===== src/rtl/ohc_pkg.sv =====
// Shared one-hot residue helpers for the RNS channel datapath.
// Functions work on a 64-bit one-hot vector; callers size-cast results.
package ohc_pkg;

   localparam int OHC_DEFAULT_M = 7;
   localparam int OHC_MAX_M     = 64;
   localparam int OHC_MAX_W     = 6;

   typedef logic [OHC_MAX_M-1:0] ohc_t;
   typedef logic [OHC_MAX_W-1:0] idx_t;

   // Modular add of two one-hot codes: cyclic left rotation of base by x.
   function automatic ohc_t ohc_rotl(
      input ohc_t base,
      input ohc_t x,
      input int   m
   );
      ohc_t r;
      idx_t k;
      r = '0;
      for (int j = 0; j < OHC_MAX_M; j++) begin
         for (int i = 0; i < OHC_MAX_M; i++) begin
            if (j < m && i < m) begin
               k    = idx_t'((j - i + m) % m);
               r[j] = r[j] | (base[i] & x[k]);
            end
         end
      end
      return r;
   endfunction

   function automatic idx_t ohc_to_bin(input ohc_t o);
      idx_t r;
      r = '0;
      for (int k = 0; k < OHC_MAX_M; k++) begin
         if (o[k]) r = r | idx_t'(k);
      end
      return r;
   endfunction

endpackage


===== src/rtl/ohc_mod_accumulator_bin_to_ohc.sv =====
// bin_to_ohc: combinational W-bit residue to M-bit one-hot converter.
// The range comparator exists only when OHC_ERR_CHECK_EN is defined.
module bin_to_ohc
   import ohc_pkg::*;
#(
   parameter  int M = OHC_DEFAULT_M,
   localparam int W = $clog2(M)
) (
   input  logic [W-1:0] bin,
   output logic [M-1:0] ohc,
   output logic         illegal
);

   // Out-of-range codes match no bit and yield an all-zero vector.
   always_comb begin
      ohc = '0;
      for (int k = 0; k < M; k++) begin
         ohc[k] = (32'(bin) == k);
      end
   end

`ifdef OHC_ERR_CHECK_EN
   assign illegal = (32'(bin) >= M);
`else
   assign illegal = 1'b0;
`endif

endmodule


===== src/rtl/ohc_mod_accumulator.sv =====
// Two-stage one-hot modulo-M residue accumulator with valid/ready flow.
// Define OHC_ERR_CHECK_EN to flag and skip beats with in_bin >= M.
module ohc_mod_accumulator
   import ohc_pkg::*;
#(
   parameter  int M = OHC_DEFAULT_M,
   localparam int W = $clog2(M)
) (
   input  logic         clk,
   input  logic         rst_n,
   input  logic         in_valid,
   output logic         in_ready,
   input  logic [W-1:0] in_bin,
   input  logic         in_clr,
   output logic         out_valid,
   input  logic         out_ready,
   output logic [M-1:0] out_ohc,
   output logic [W-1:0] out_bin,
   output logic         out_err
);

   localparam logic [M-1:0] OHC_ZERO = M'(1);

   logic [M-1:0] x;
   logic         ill;

   logic         s1_valid;
   logic         s1_clr;
   logic         s1_ill;
   logic [M-1:0] s1_x;

   logic         s2_valid;
   logic [M-1:0] acc;
   logic [W-1:0] bin_q;
   logic         err_q;

   logic         s1_adv;
   logic         s2_adv;
   logic [M-1:0] base;
   logic [M-1:0] sum;
   logic [M-1:0] acc_nxt;

   bin_to_ohc #(.M(M)) u_conv (
      .bin     (in_bin),
      .ohc     (x),
      .illegal (ill)
   );

   assign s2_adv   = !s2_valid | out_ready;
   assign s1_adv   = !s1_valid | s2_adv;
   assign in_ready = s1_adv;

   // An illegal beat keeps the running sum and ignores its clear.
   always_comb begin
      base    = s1_clr ? OHC_ZERO : acc;
      sum     = M'(ohc_rotl(ohc_t'(base), ohc_t'(s1_x), M));
      acc_nxt = s1_ill ? acc : sum;
   end

   always_ff @(posedge clk or negedge rst_n) begin
      if (!rst_n) begin
         s1_valid <= 1'b0;
         s1_x     <= '0;
         s1_clr   <= 1'b0;
         s1_ill   <= 1'b0;
      end else if (s1_adv) begin
         s1_valid <= in_valid;
         if (in_valid) begin
            s1_x   <= x;
            s1_clr <= in_clr;
            s1_ill <= ill;
         end
      end
   end

   always_ff @(posedge clk or negedge rst_n) begin
      if (!rst_n) begin
         s2_valid <= 1'b0;
         acc      <= OHC_ZERO;
         bin_q    <= '0;
         err_q    <= 1'b0;
      end else begin
         if (s2_adv) s2_valid <= s1_valid;
         if (s1_valid & s2_adv) begin
            acc   <= acc_nxt;
            bin_q <= W'(ohc_to_bin(ohc_t'(acc_nxt)));
            err_q <= s1_ill;
         end
      end
   end

   assign out_valid = s2_valid;
   assign out_ohc   = acc;
   assign out_bin   = bin_q;
   assign out_err   = err_q;

endmodule


===== config.mk =====
export PLATFORM = ihp-sg13g2
export DESIGN_NAME = ohc_mod_accumulator
export DESIGN_NICKNAME = d
export VERILOG_FILES = /design/src/rtl/ohc_pkg.sv /design/src/rtl/ohc_mod_accumulator_bin_to_ohc.sv /design/src/rtl/ohc_mod_accumulator.sv
export SDC_FILE = /design/constraint.sdc
export NUM_CORES = 1
export LEC_CHECK = 0
export BUFFER_PORTS_ARGS = -buffer_cell sg13g2_buf_2
export CAP_MARGIN = 20
export CORE_UTILIZATION = 50
export DETAILED_ROUTE_END_ITERATION = 12
export HOLD_SLACK_MARGIN = 0.03
export PLACE_DENSITY = 0.74
export RECOVER_POWER = 25
export REMOVE_ABC_BUFFERS = 1
export SETUP_SLACK_MARGIN = 0.15
export SYNTH_ARGS = -nofsm -noshare
export SYNTH_HDL_FRONTEND = slang
export SYNTH_SLANG_ARGS = --single-unit

===== constraint.sdc =====
create_clock -name clk -period 2 [get_ports clk]
set_input_delay 0.5 -clock clk [delete_from_list [all_inputs] [get_ports clk]]
set_output_delay 0.5 -clock clk [all_outputs]
set_load 0.02 [all_outputs]

* Yosys cells after proc, flatten, opt, wreduce, memory -nomap -nowiden
Index checks and enable logic that the tools add are counted.
** Word-level totals
- Bits in registers :: 20
- Input bits :: 8
- Output and inout bits :: 13
- Word-level logic and storage cells :: 120
** Operators by class
- Equal/unequal tests :: 6
- Muxes and demuxes :: 9
- Bitwise gates (word level) :: 94
- Reduce and logical (&&, ||, !) cells :: 4
** Operators by type and width (count)
- 1-bit AND :: 50
- 1-bit bitwise OR :: 44
- 3-bit two-way mux :: 5
- 3-bit == test, second input constant :: 3
- 7-bit two-way mux :: 1
- 3-bit by 2-bit == test with 1-bit output, second input constant :: 2
- 2-bit two-way mux :: 2
- 3-bit by 1-bit == test with 1-bit output, second input constant :: 1
- 3-bit zero test :: 1
- 1-bit zero test :: 2
- 2-bit AND reduction :: 1
- 1-bit two-way mux :: 1

* Logic depth before layout (Yosys ltp)
Gate-level depths: netlist (run 1).
- Depth after elaboration :: 16
- Depth in mapped cells :: 5
- Mapped depth without buffers :: 5

* By module
From an unflattened synthesis (run 1), not the netlist that was laid out.
** Unflattened totals
- Cells, all modules :: 138
- Area total of the unflattened synthesis :: 2272.4 um^2
** Modules (own cells, without submodules)
- ohc_mod_accumulator :: times used 1, cells an instance 126, area an instance 2121.8 um^2, seq. area each 1077.8 um^2
- bin_to_ohc :: times used 1, cells an instance 12, area an instance 150.6 um^2, seq. area each 0.0 um^2

* Worst setup path before layout (run 1)
OpenSTA, ideal clock, no wires.
- Path type :: input port to output port
- From :: input port out_ready
- To :: output port in_ready
- Data arrival time :: 0.736 ns
- Required time :: 1.500 ns
- Setup slack :: 0.764 ns
- Stages on the path :: 1
- Path through :: nand3b_1
** On the way
- Word-level cells in the longest chain between the ends :: 2
** Ends and longest elaborated chain
- from (decl) :: RTL line ohc_mod_accumulator.sv:16 : input logic out_ready,
- 1-bit bitwise OR :: RTL line ohc_mod_accumulator.sv:49 : assign s2_adv = !s2_valid | out_ready;
- 1-bit bitwise OR :: RTL line ohc_mod_accumulator.sv:50 : assign s1_adv = !s1_valid | s2_adv;
- to (decl) :: RTL line ohc_mod_accumulator.sv:12 : output logic in_ready,
No other way between the ends.

* Final worst setup path (run 1)
Same ends and word-level chain as after synthesis.

==> run_results.csv, run 1 <==
group,metric,value,unit
floorplan,rows,16,
placement,placement.io_buffers,19,
routing,avgRoutedWirePerCell,24.8,µm
placement,dp.final_hpwl,2.78,mm
floorplan,core_area,0.00374,mm²
setup_path,critPathRequiredTime,1.50,ns
cts,clock_path_buffers,2,
routing,drt-pass1-iter-count,4,
floorplan,ioPinCount,21,
synth,main_combinational_cell_family_by_area_after_synthesis,"compound AO/OA/AOI/OAI gates",
grt,grt_use_total,5.90,%
setup_path,critical_path.top_delay_family,"buffers and inverters",
synth,synth.yosys.warnings,1,
setup_path,critPathKind,"in -> out",
grt,largest_net_degree_at_the_start_of_global_routing,9,
setup_path,worstPathArrival,0.87,ns
hold_path,hold_path_startpoint,"out_bin[2]$_DFFE_PN0P_",
setup_path,r2r-start,"out_ohc[5]$_DFFE_PN0P_",
cts,postCtsSetupRepairBufs,0,
timing,final-hold-violation-count,0,
timing,finalClockSkew,0.00311,ns
setup_path,setup.worst_path.start_class,"input port",
timing,fanout_violations,0,
cts,hold_buffers,0,
floorplan,floorplan.die.height,97.2,µm
layout,share_of_post_route_cells_with_drive_strength_above_1,17.8,%
placement,gp_congestion,0.458,
synth,yosys.area_share.simple,16.0,%
cts,clk_transition_reported_paths,0.05,ns
cts,worst_skew_pair.late_latency,0.19,ns
setup_path,r2r_setup_slack,1.00,ns
timing,max_slew_violation_count,0,
timing,setup_viol_count_final,0,
synth,synth.cell_area,0.00193,mm²
routing,post-route-drc-count,0,
timing,post-route-worst-setup-slack,0.630,ns
power_and_ir_drop,irDropWorstVdd,2.99,mV
timing,worstMarginPinSlew,0.225,ns
timing,min_period_over_period,68.5,%
floorplan,die_area,0.00945,mm²
setup_path,worst-r2r-cell-count,6,
status,status,"finished clean",
hold_path,timing.hold.worst_endpoint,"out_bin[2]$_DFFE_PN0P_",
setup_path,timing.rr.end,"out_bin[0]$_DFFE_PN0P_",
setup_path,cpMaxStageDelayCell,"nand3b_1",
timing,finalWorstPathRequiredPeriod,1.37,ns
setup_path,critical_path_s_largest_stage_delay,0.16,ns
grt,number_of_antenna_violations_at_the_first_check_in_global_routing,0,
grt,grt_remaining_overflow,0,
routing,dr_total_vias,1013,
cts,cts_tree,"built",
layout,num-nets-final,156,
layout,insertedDiodeCount,0,
floorplan,number_of_tapcells,0,
cts,cell_at_the_root_of_the_clock_tree,"buf_2",
grt,vias_in_the_first_global_route,990,
hold_path,whs_path_depth,2,
cts,cts_sinks,20,
setup_path,timing.critical_path.cells,"buf_2 -> nand3b_1 -> buf_2",
routing,postRouteAntennaNets,0,
setup_path,path_buf_inv,2,
setup_path,timing.critical_path.fanout_max,3,
timing,rsz_0062_raised_after_global_routing,"false",
grt,grt_first_pass_wirelength,6.00,mm
power_and_ir_drop,powerDensity,487,mW/mm²
synth,postSynthCellCount,115,
cts,cts_repair_resize_count,0,
routing,drtIter0Drc,189,
timing,highest_achievable_clock_rate,730,MHz
synth,synthesis.area_per_instance,16.8,µm²
synth,synth-xor-area-share,0,%
synth,synth_compound_gate_area_share,23.3,%
cts,cts_htree_levels,2,
floorplan,initial_core_util,51.6,%
hold_path,hold_class,"reg -> reg",
timing,fin_setup_tns,0,ns
routing,routed_wirelength,3.62,mm
setup_path,worstSetupEndpointType,"primary output",
setup_path,crit_top_cell,"buf_2",
layout,syn2layout_area_growth,12.6,%
cts,numCtsBuffers,5,
timing,slew_headroom,91.0,%
power_and_ir_drop,static-leakage-power,107,nW
synth,ys_ff_latch,20,
floorplan,die_width,97.2,µm
synth,yosysUniqueCellTypes,22,
synth,synthMuxAreaShare,3.85,%
routing,vias_per_cell,6.94,
synth,seq_area_frac_synth,50.7,%
job,timing.max_cap.violations,0,
placement,preCtsSetupSlack,0.629,ns
==> cell families after synthesis <==
family / Yosys count
and+or+nand+nor: 33
AOI/OAI and AO/OA: 42
DFF: 20
buffers and inverters: 15
muxes: 4
other: 1
==> flip-flops by register name, indices dropped and copies added (netlist names) <==
name and cells:
s1_clr 1, s1_x 7, s1_valid 1, out_valid 1, out_bin 3, out_ohc 7
==> worst register-to-register path: cells and delay by family (launching register included) <==
kind	cells	stage delay, ns
compound gates	3	0.32
flops	1	0.19
simple gates	2	0.19
buf+inv	1	0.18
==> final cells by class <==
type / instances / area (µm²)
fill: 207 / 1570
timing repair buffer: 29 / 243
clock buffer: 5 / 45.4
tie: 1 / 7.26
inverter: 12 / 65.3
sequential: 20 / 980
multi-input combinational: 79 / 836
==> layout by cell type (no fill, tap or decap), types with 6 or more instances in the layout <==
cell / Yosys / final
nand3_1: 6 / 6
buf_2: 0 / 23
dfrbpq_1: 20 / 20
buf_1: 1 / 11
a22oi_1: 25 / 25
inv_1: 12 / 12
o21ai_1: 7 / 7
nand2_1: 7 / 7
==> per-layer routing <==
layer | track usage, % | up-vias | wire length [µm]
Metal3 | 7.81 | 55 | 1430
Metal5 | 0 | - | 19
Metal4 | 0 | 4 | 223
Metal1 | - | 508 | -
Metal2 | 17.0 | 446 | 1940
==> synth_stat cells <==
cell type,count,area (µm²)
a22oi_1,25,271
dfrbpq_1,20,980
inv_1,12,65.3
nand2_1,7,50.8
o21ai_1,7,63.5
nand3_1,6,54.4
a21o_1,4,50.8
a21oi_1,4,36.3
and3_1,4,50.8
nand2b_1,4,36.3
nor2_1,4,29.0
nor4_1,4,43.5
mux2_1,3,54.4
a221oi_1,2,29.0
nand2_2,2,21.8
buf_1,1,7.26
buf_4,1,14.5
buf_8,1,23.6
mux2_2,1,20.0
nand3b_1,1,12.7
nand4_1,1,10.9
tielo,1,7.26
==> worst max path at each step <==
stage,endpoint,startpoint,cells after the start,slack (ns)
global placement,in_ready,out_ready,3,0.66
floorplan,s1_clr$_DFFE_PN0P_,out_ready,3,0.73
detailed placement,in_ready,out_ready,3,0.63
finish,in_ready,out_ready,3,0.63
global route,in_ready,out_ready,3,0.61
CTS,in_ready,out_ready,3,0.63
==> report_power, final <==
group,switching [mW],internal [mW]
clock,0.0799,0.0496
sequential,0.0355,0.630
combinational,0.163,0.102
total,0.279,0.782
==> metrics by stage <==
step	instances	util, %	hold slack (ns)	power [mW]	instance area [µm²]
global placement	141	57.0	0.287	0.931	2130
detailed placement	141	57.0	0.289	0.941	2130
finish	146	58.1	0.301	1.06	2180
CTS	146	58.2	0.305	1.07	2180
global route	146	58.1	0.327	1.12	2180
floorplan	112	-	0.294	0.825	1890
Note: power is estimated with default switching activity, not from simulation.
==> run 2, diff against run 1 <==
==> constraint.sdc (replaced) <==
create_clock -name clk -period 1.4 [get_ports clk]
set_input_delay 0.35 -clock clk [delete_from_list [all_inputs] [get_ports clk]]
set_output_delay 0.35 -clock clk [all_outputs]
set_load 0.02 [all_outputs]
==> run 2 against run 1 <==
Sequential cell count did not move. Non-clock buffer count rose by 2. Core utilization rose by 0.39 points. Clock-buffer cell count did not move. Global-route usage rose by 0.36 points. Cell count rose by 1.4%. First-iteration DRC count fell by 39%. Register-to-register slack got worse by 0.64 ns. Critical endpoint unchanged. Largest cell class unchanged.
==> run_results.csv, run 2 (synthesized netlist as in run 1, its figures left out) <==
group,metric,value,unit
status,status,"finished clean",
job,timing.max_cap.violations,0,
setup_path,timing.critical_path.fanout_max,4,
timing,timing.hold.ws,0.306,ns
setup_path,r2r_setup_slack,0.36,ns
timing,finalWorstPathRequiredPeriod,1.06,ns
timing,fanout_violations,0,
cts,clock_path_buffers,2,
cts,cts_tree,"built",
cts,cts_sinks,20,
floorplan,number_of_tapcells,0,
setup_path,critPathKind,"reg -> out",
setup_path,critPathRequiredTime,1.05,ns
cts,postCtsSetupRepairBufs,0,
cts,cell_at_the_root_of_the_clock_tree,"buf_2",
routing,post-route-drc-count,0,
cts,hold_buffers,0,
grt,largest_net_degree_at_the_start_of_global_routing,9,
grt,grt_use_total,6.26,%
power_and_ir_drop,irDropWorstVdd,4.13,mV
timing,setup_viol_count_final,0,
routing,drt-pass1-iter-count,4,
routing,drtIter0Drc,115,
grt,number_of_antenna_violations_at_the_first_check_in_global_routing,0,
cts,worst_skew_pair.late_latency,0.19,ns
setup_path,path_buf_inv,1,
grt,grt_first_pass_wirelength,6.44,mm
cts,cts_htree_levels,2,
setup_path,critical_path_s_largest_stage_delay,0.22,ns
routing,routed_wirelength,3.82,mm
floorplan,ioPinCount,21,
placement,dp_cells,143,
routing,avgRoutedWirePerCell,25.8,µm
layout,num-nets-final,158,
setup_path,timing.critical_path.cells,"nand3b_1 -> buf_2",
timing,worstMarginPinSlew,0.222,ns
cts,cts_repair_resize_count,0,
floorplan,die_area,0.00945,mm²
timing,slew_headroom,91.2,%
cts,clk_transition_reported_paths,0.06,ns
layout,layout_commonest_cell,"a22oi_1",
routing,postRouteAntennaNets,0,
timing,final-hold-violation-count,0,
routing,vias_per_cell,6.79,
floorplan,die_width,97.2,µm
layout,syn2layout_area_growth,13.3,%
setup_path,setup.worst_path.start_class,"flip-flop",
setup_path,critical_path.top_delay_family,"flip-flops",
timing,min_period_over_period,75.7,%
layout,most-common-layout-cells,"a22oi_1 (25), buf_2 (23), dfrbpq_1 (20)",
hold_path,hold_class,"reg -> reg",
floorplan,initial_core_util,51.6,%
setup_path,worstSetupEndpointType,"primary output",
power_and_ir_drop,powerDensity,696,mW/mm²
placement,gp_congestion,0.471,
floorplan,core_area,0.00374,mm²
timing,finalClockSkew,0.00817,ns
routing,dr_total_vias,1005,
timing,fin_setup_tns,0,ns
timing,max_slew_violation_count,0,
layout,insertedDiodeCount,0,
layout,share_of_post_route_cells_with_drive_strength_above_1,17.6,%
power_and_ir_drop,p_total,1.52,mW
grt,grt_remaining_overflow,0,
layout,utilization,58.5,%
timing,highest_achievable_clock_rate,943,MHz
floorplan,rows,16,
power_and_ir_drop,static-leakage-power,105,nW
timing,rsz_0062_raised_after_global_routing,"false",
floorplan,floorplan.die.height,97.2,µm
layout,final-instance-count-excl-fill,148,
placement,placement.io_buffers,19,
placement,dp.final_hpwl,2.92,mm
cts,numCtsBuffers,5,
grt,vias_in_the_first_global_route,997,
setup_path,worstPathArrival,0.71,ns
setup_path,cpMaxStageDelayCell,"dfrbpq_1",
run 2: final timing paths:
kind                                   startpoint                      to  cells after the start
max                          s1_valid$_DFFE_PN0P_                in_ready                      2
min                        out_bin[1]$_DFFE_PN0P_  out_bin[1]$_DFFE_PN0P_                      2
max reg2reg                out_ohc[3]$_DFFE_PN0P_  out_bin[2]$_DFFE_PN0P_                      6
min reg2reg                out_bin[1]$_DFFE_PN0P_  out_bin[1]$_DFFE_PN0P_                      2
max in group asynchronous                   rst_n     s1_x[6]$_DFFE_PN0P_                      2
min in group asynchronous                   rst_n    s1_valid$_DFFE_PN0P_                      1
run 2: through the flow:
step	worst slack, ns	instance area, µm²
floorplan	0.281	1890
global placement	0.326	2150
detailed placement	0.282	2150
CTS	0.329	2190
global route	0.254	2190
finish	0.340	2190
run 2: area by class of cell:
cell class / instances / area (µm²)
Timing Repair Buffer: 31 / 258
Inverter: 12 / 65.3
Fill cell: 215 / 1550
Tie cell: 1 / 7.26
Multi-Input combinational cell: 79 / 836
Sequential cell: 20 / 980
Clock buffer: 5 / 45.4
run 2: report_power, final:
group / internal, mW / switching, mW
combinational: 0.147 / 0.216
sequential: 0.900 / 0.0739
clock: 0.0711 / 0.117
total: 1.12 / 0.406
run 2: metal layers:
| metal | GRT usage, % | vias to the layer above | routed length, µm |
|---|---|---|---|
| Metal1 | - | 515 | - |
| Metal2 | 18.2 | 457 | 2150 |
| Metal3 | 8.24 | 33 | 1520 |
| Metal4 | 0 | 0 | 151 |
| Metal5 | 0 | - | 0 |
run 2: worst reg2reg max path, stage delays in order, from the launching register on:
cell and delay (ns):
dfrbpq_1 0.26, buf_1 0.15, a22oi_1 0.09, and3_1 0.11, o21ai_1 0.17, nor2_1 0.09, a22oi_1 0.07
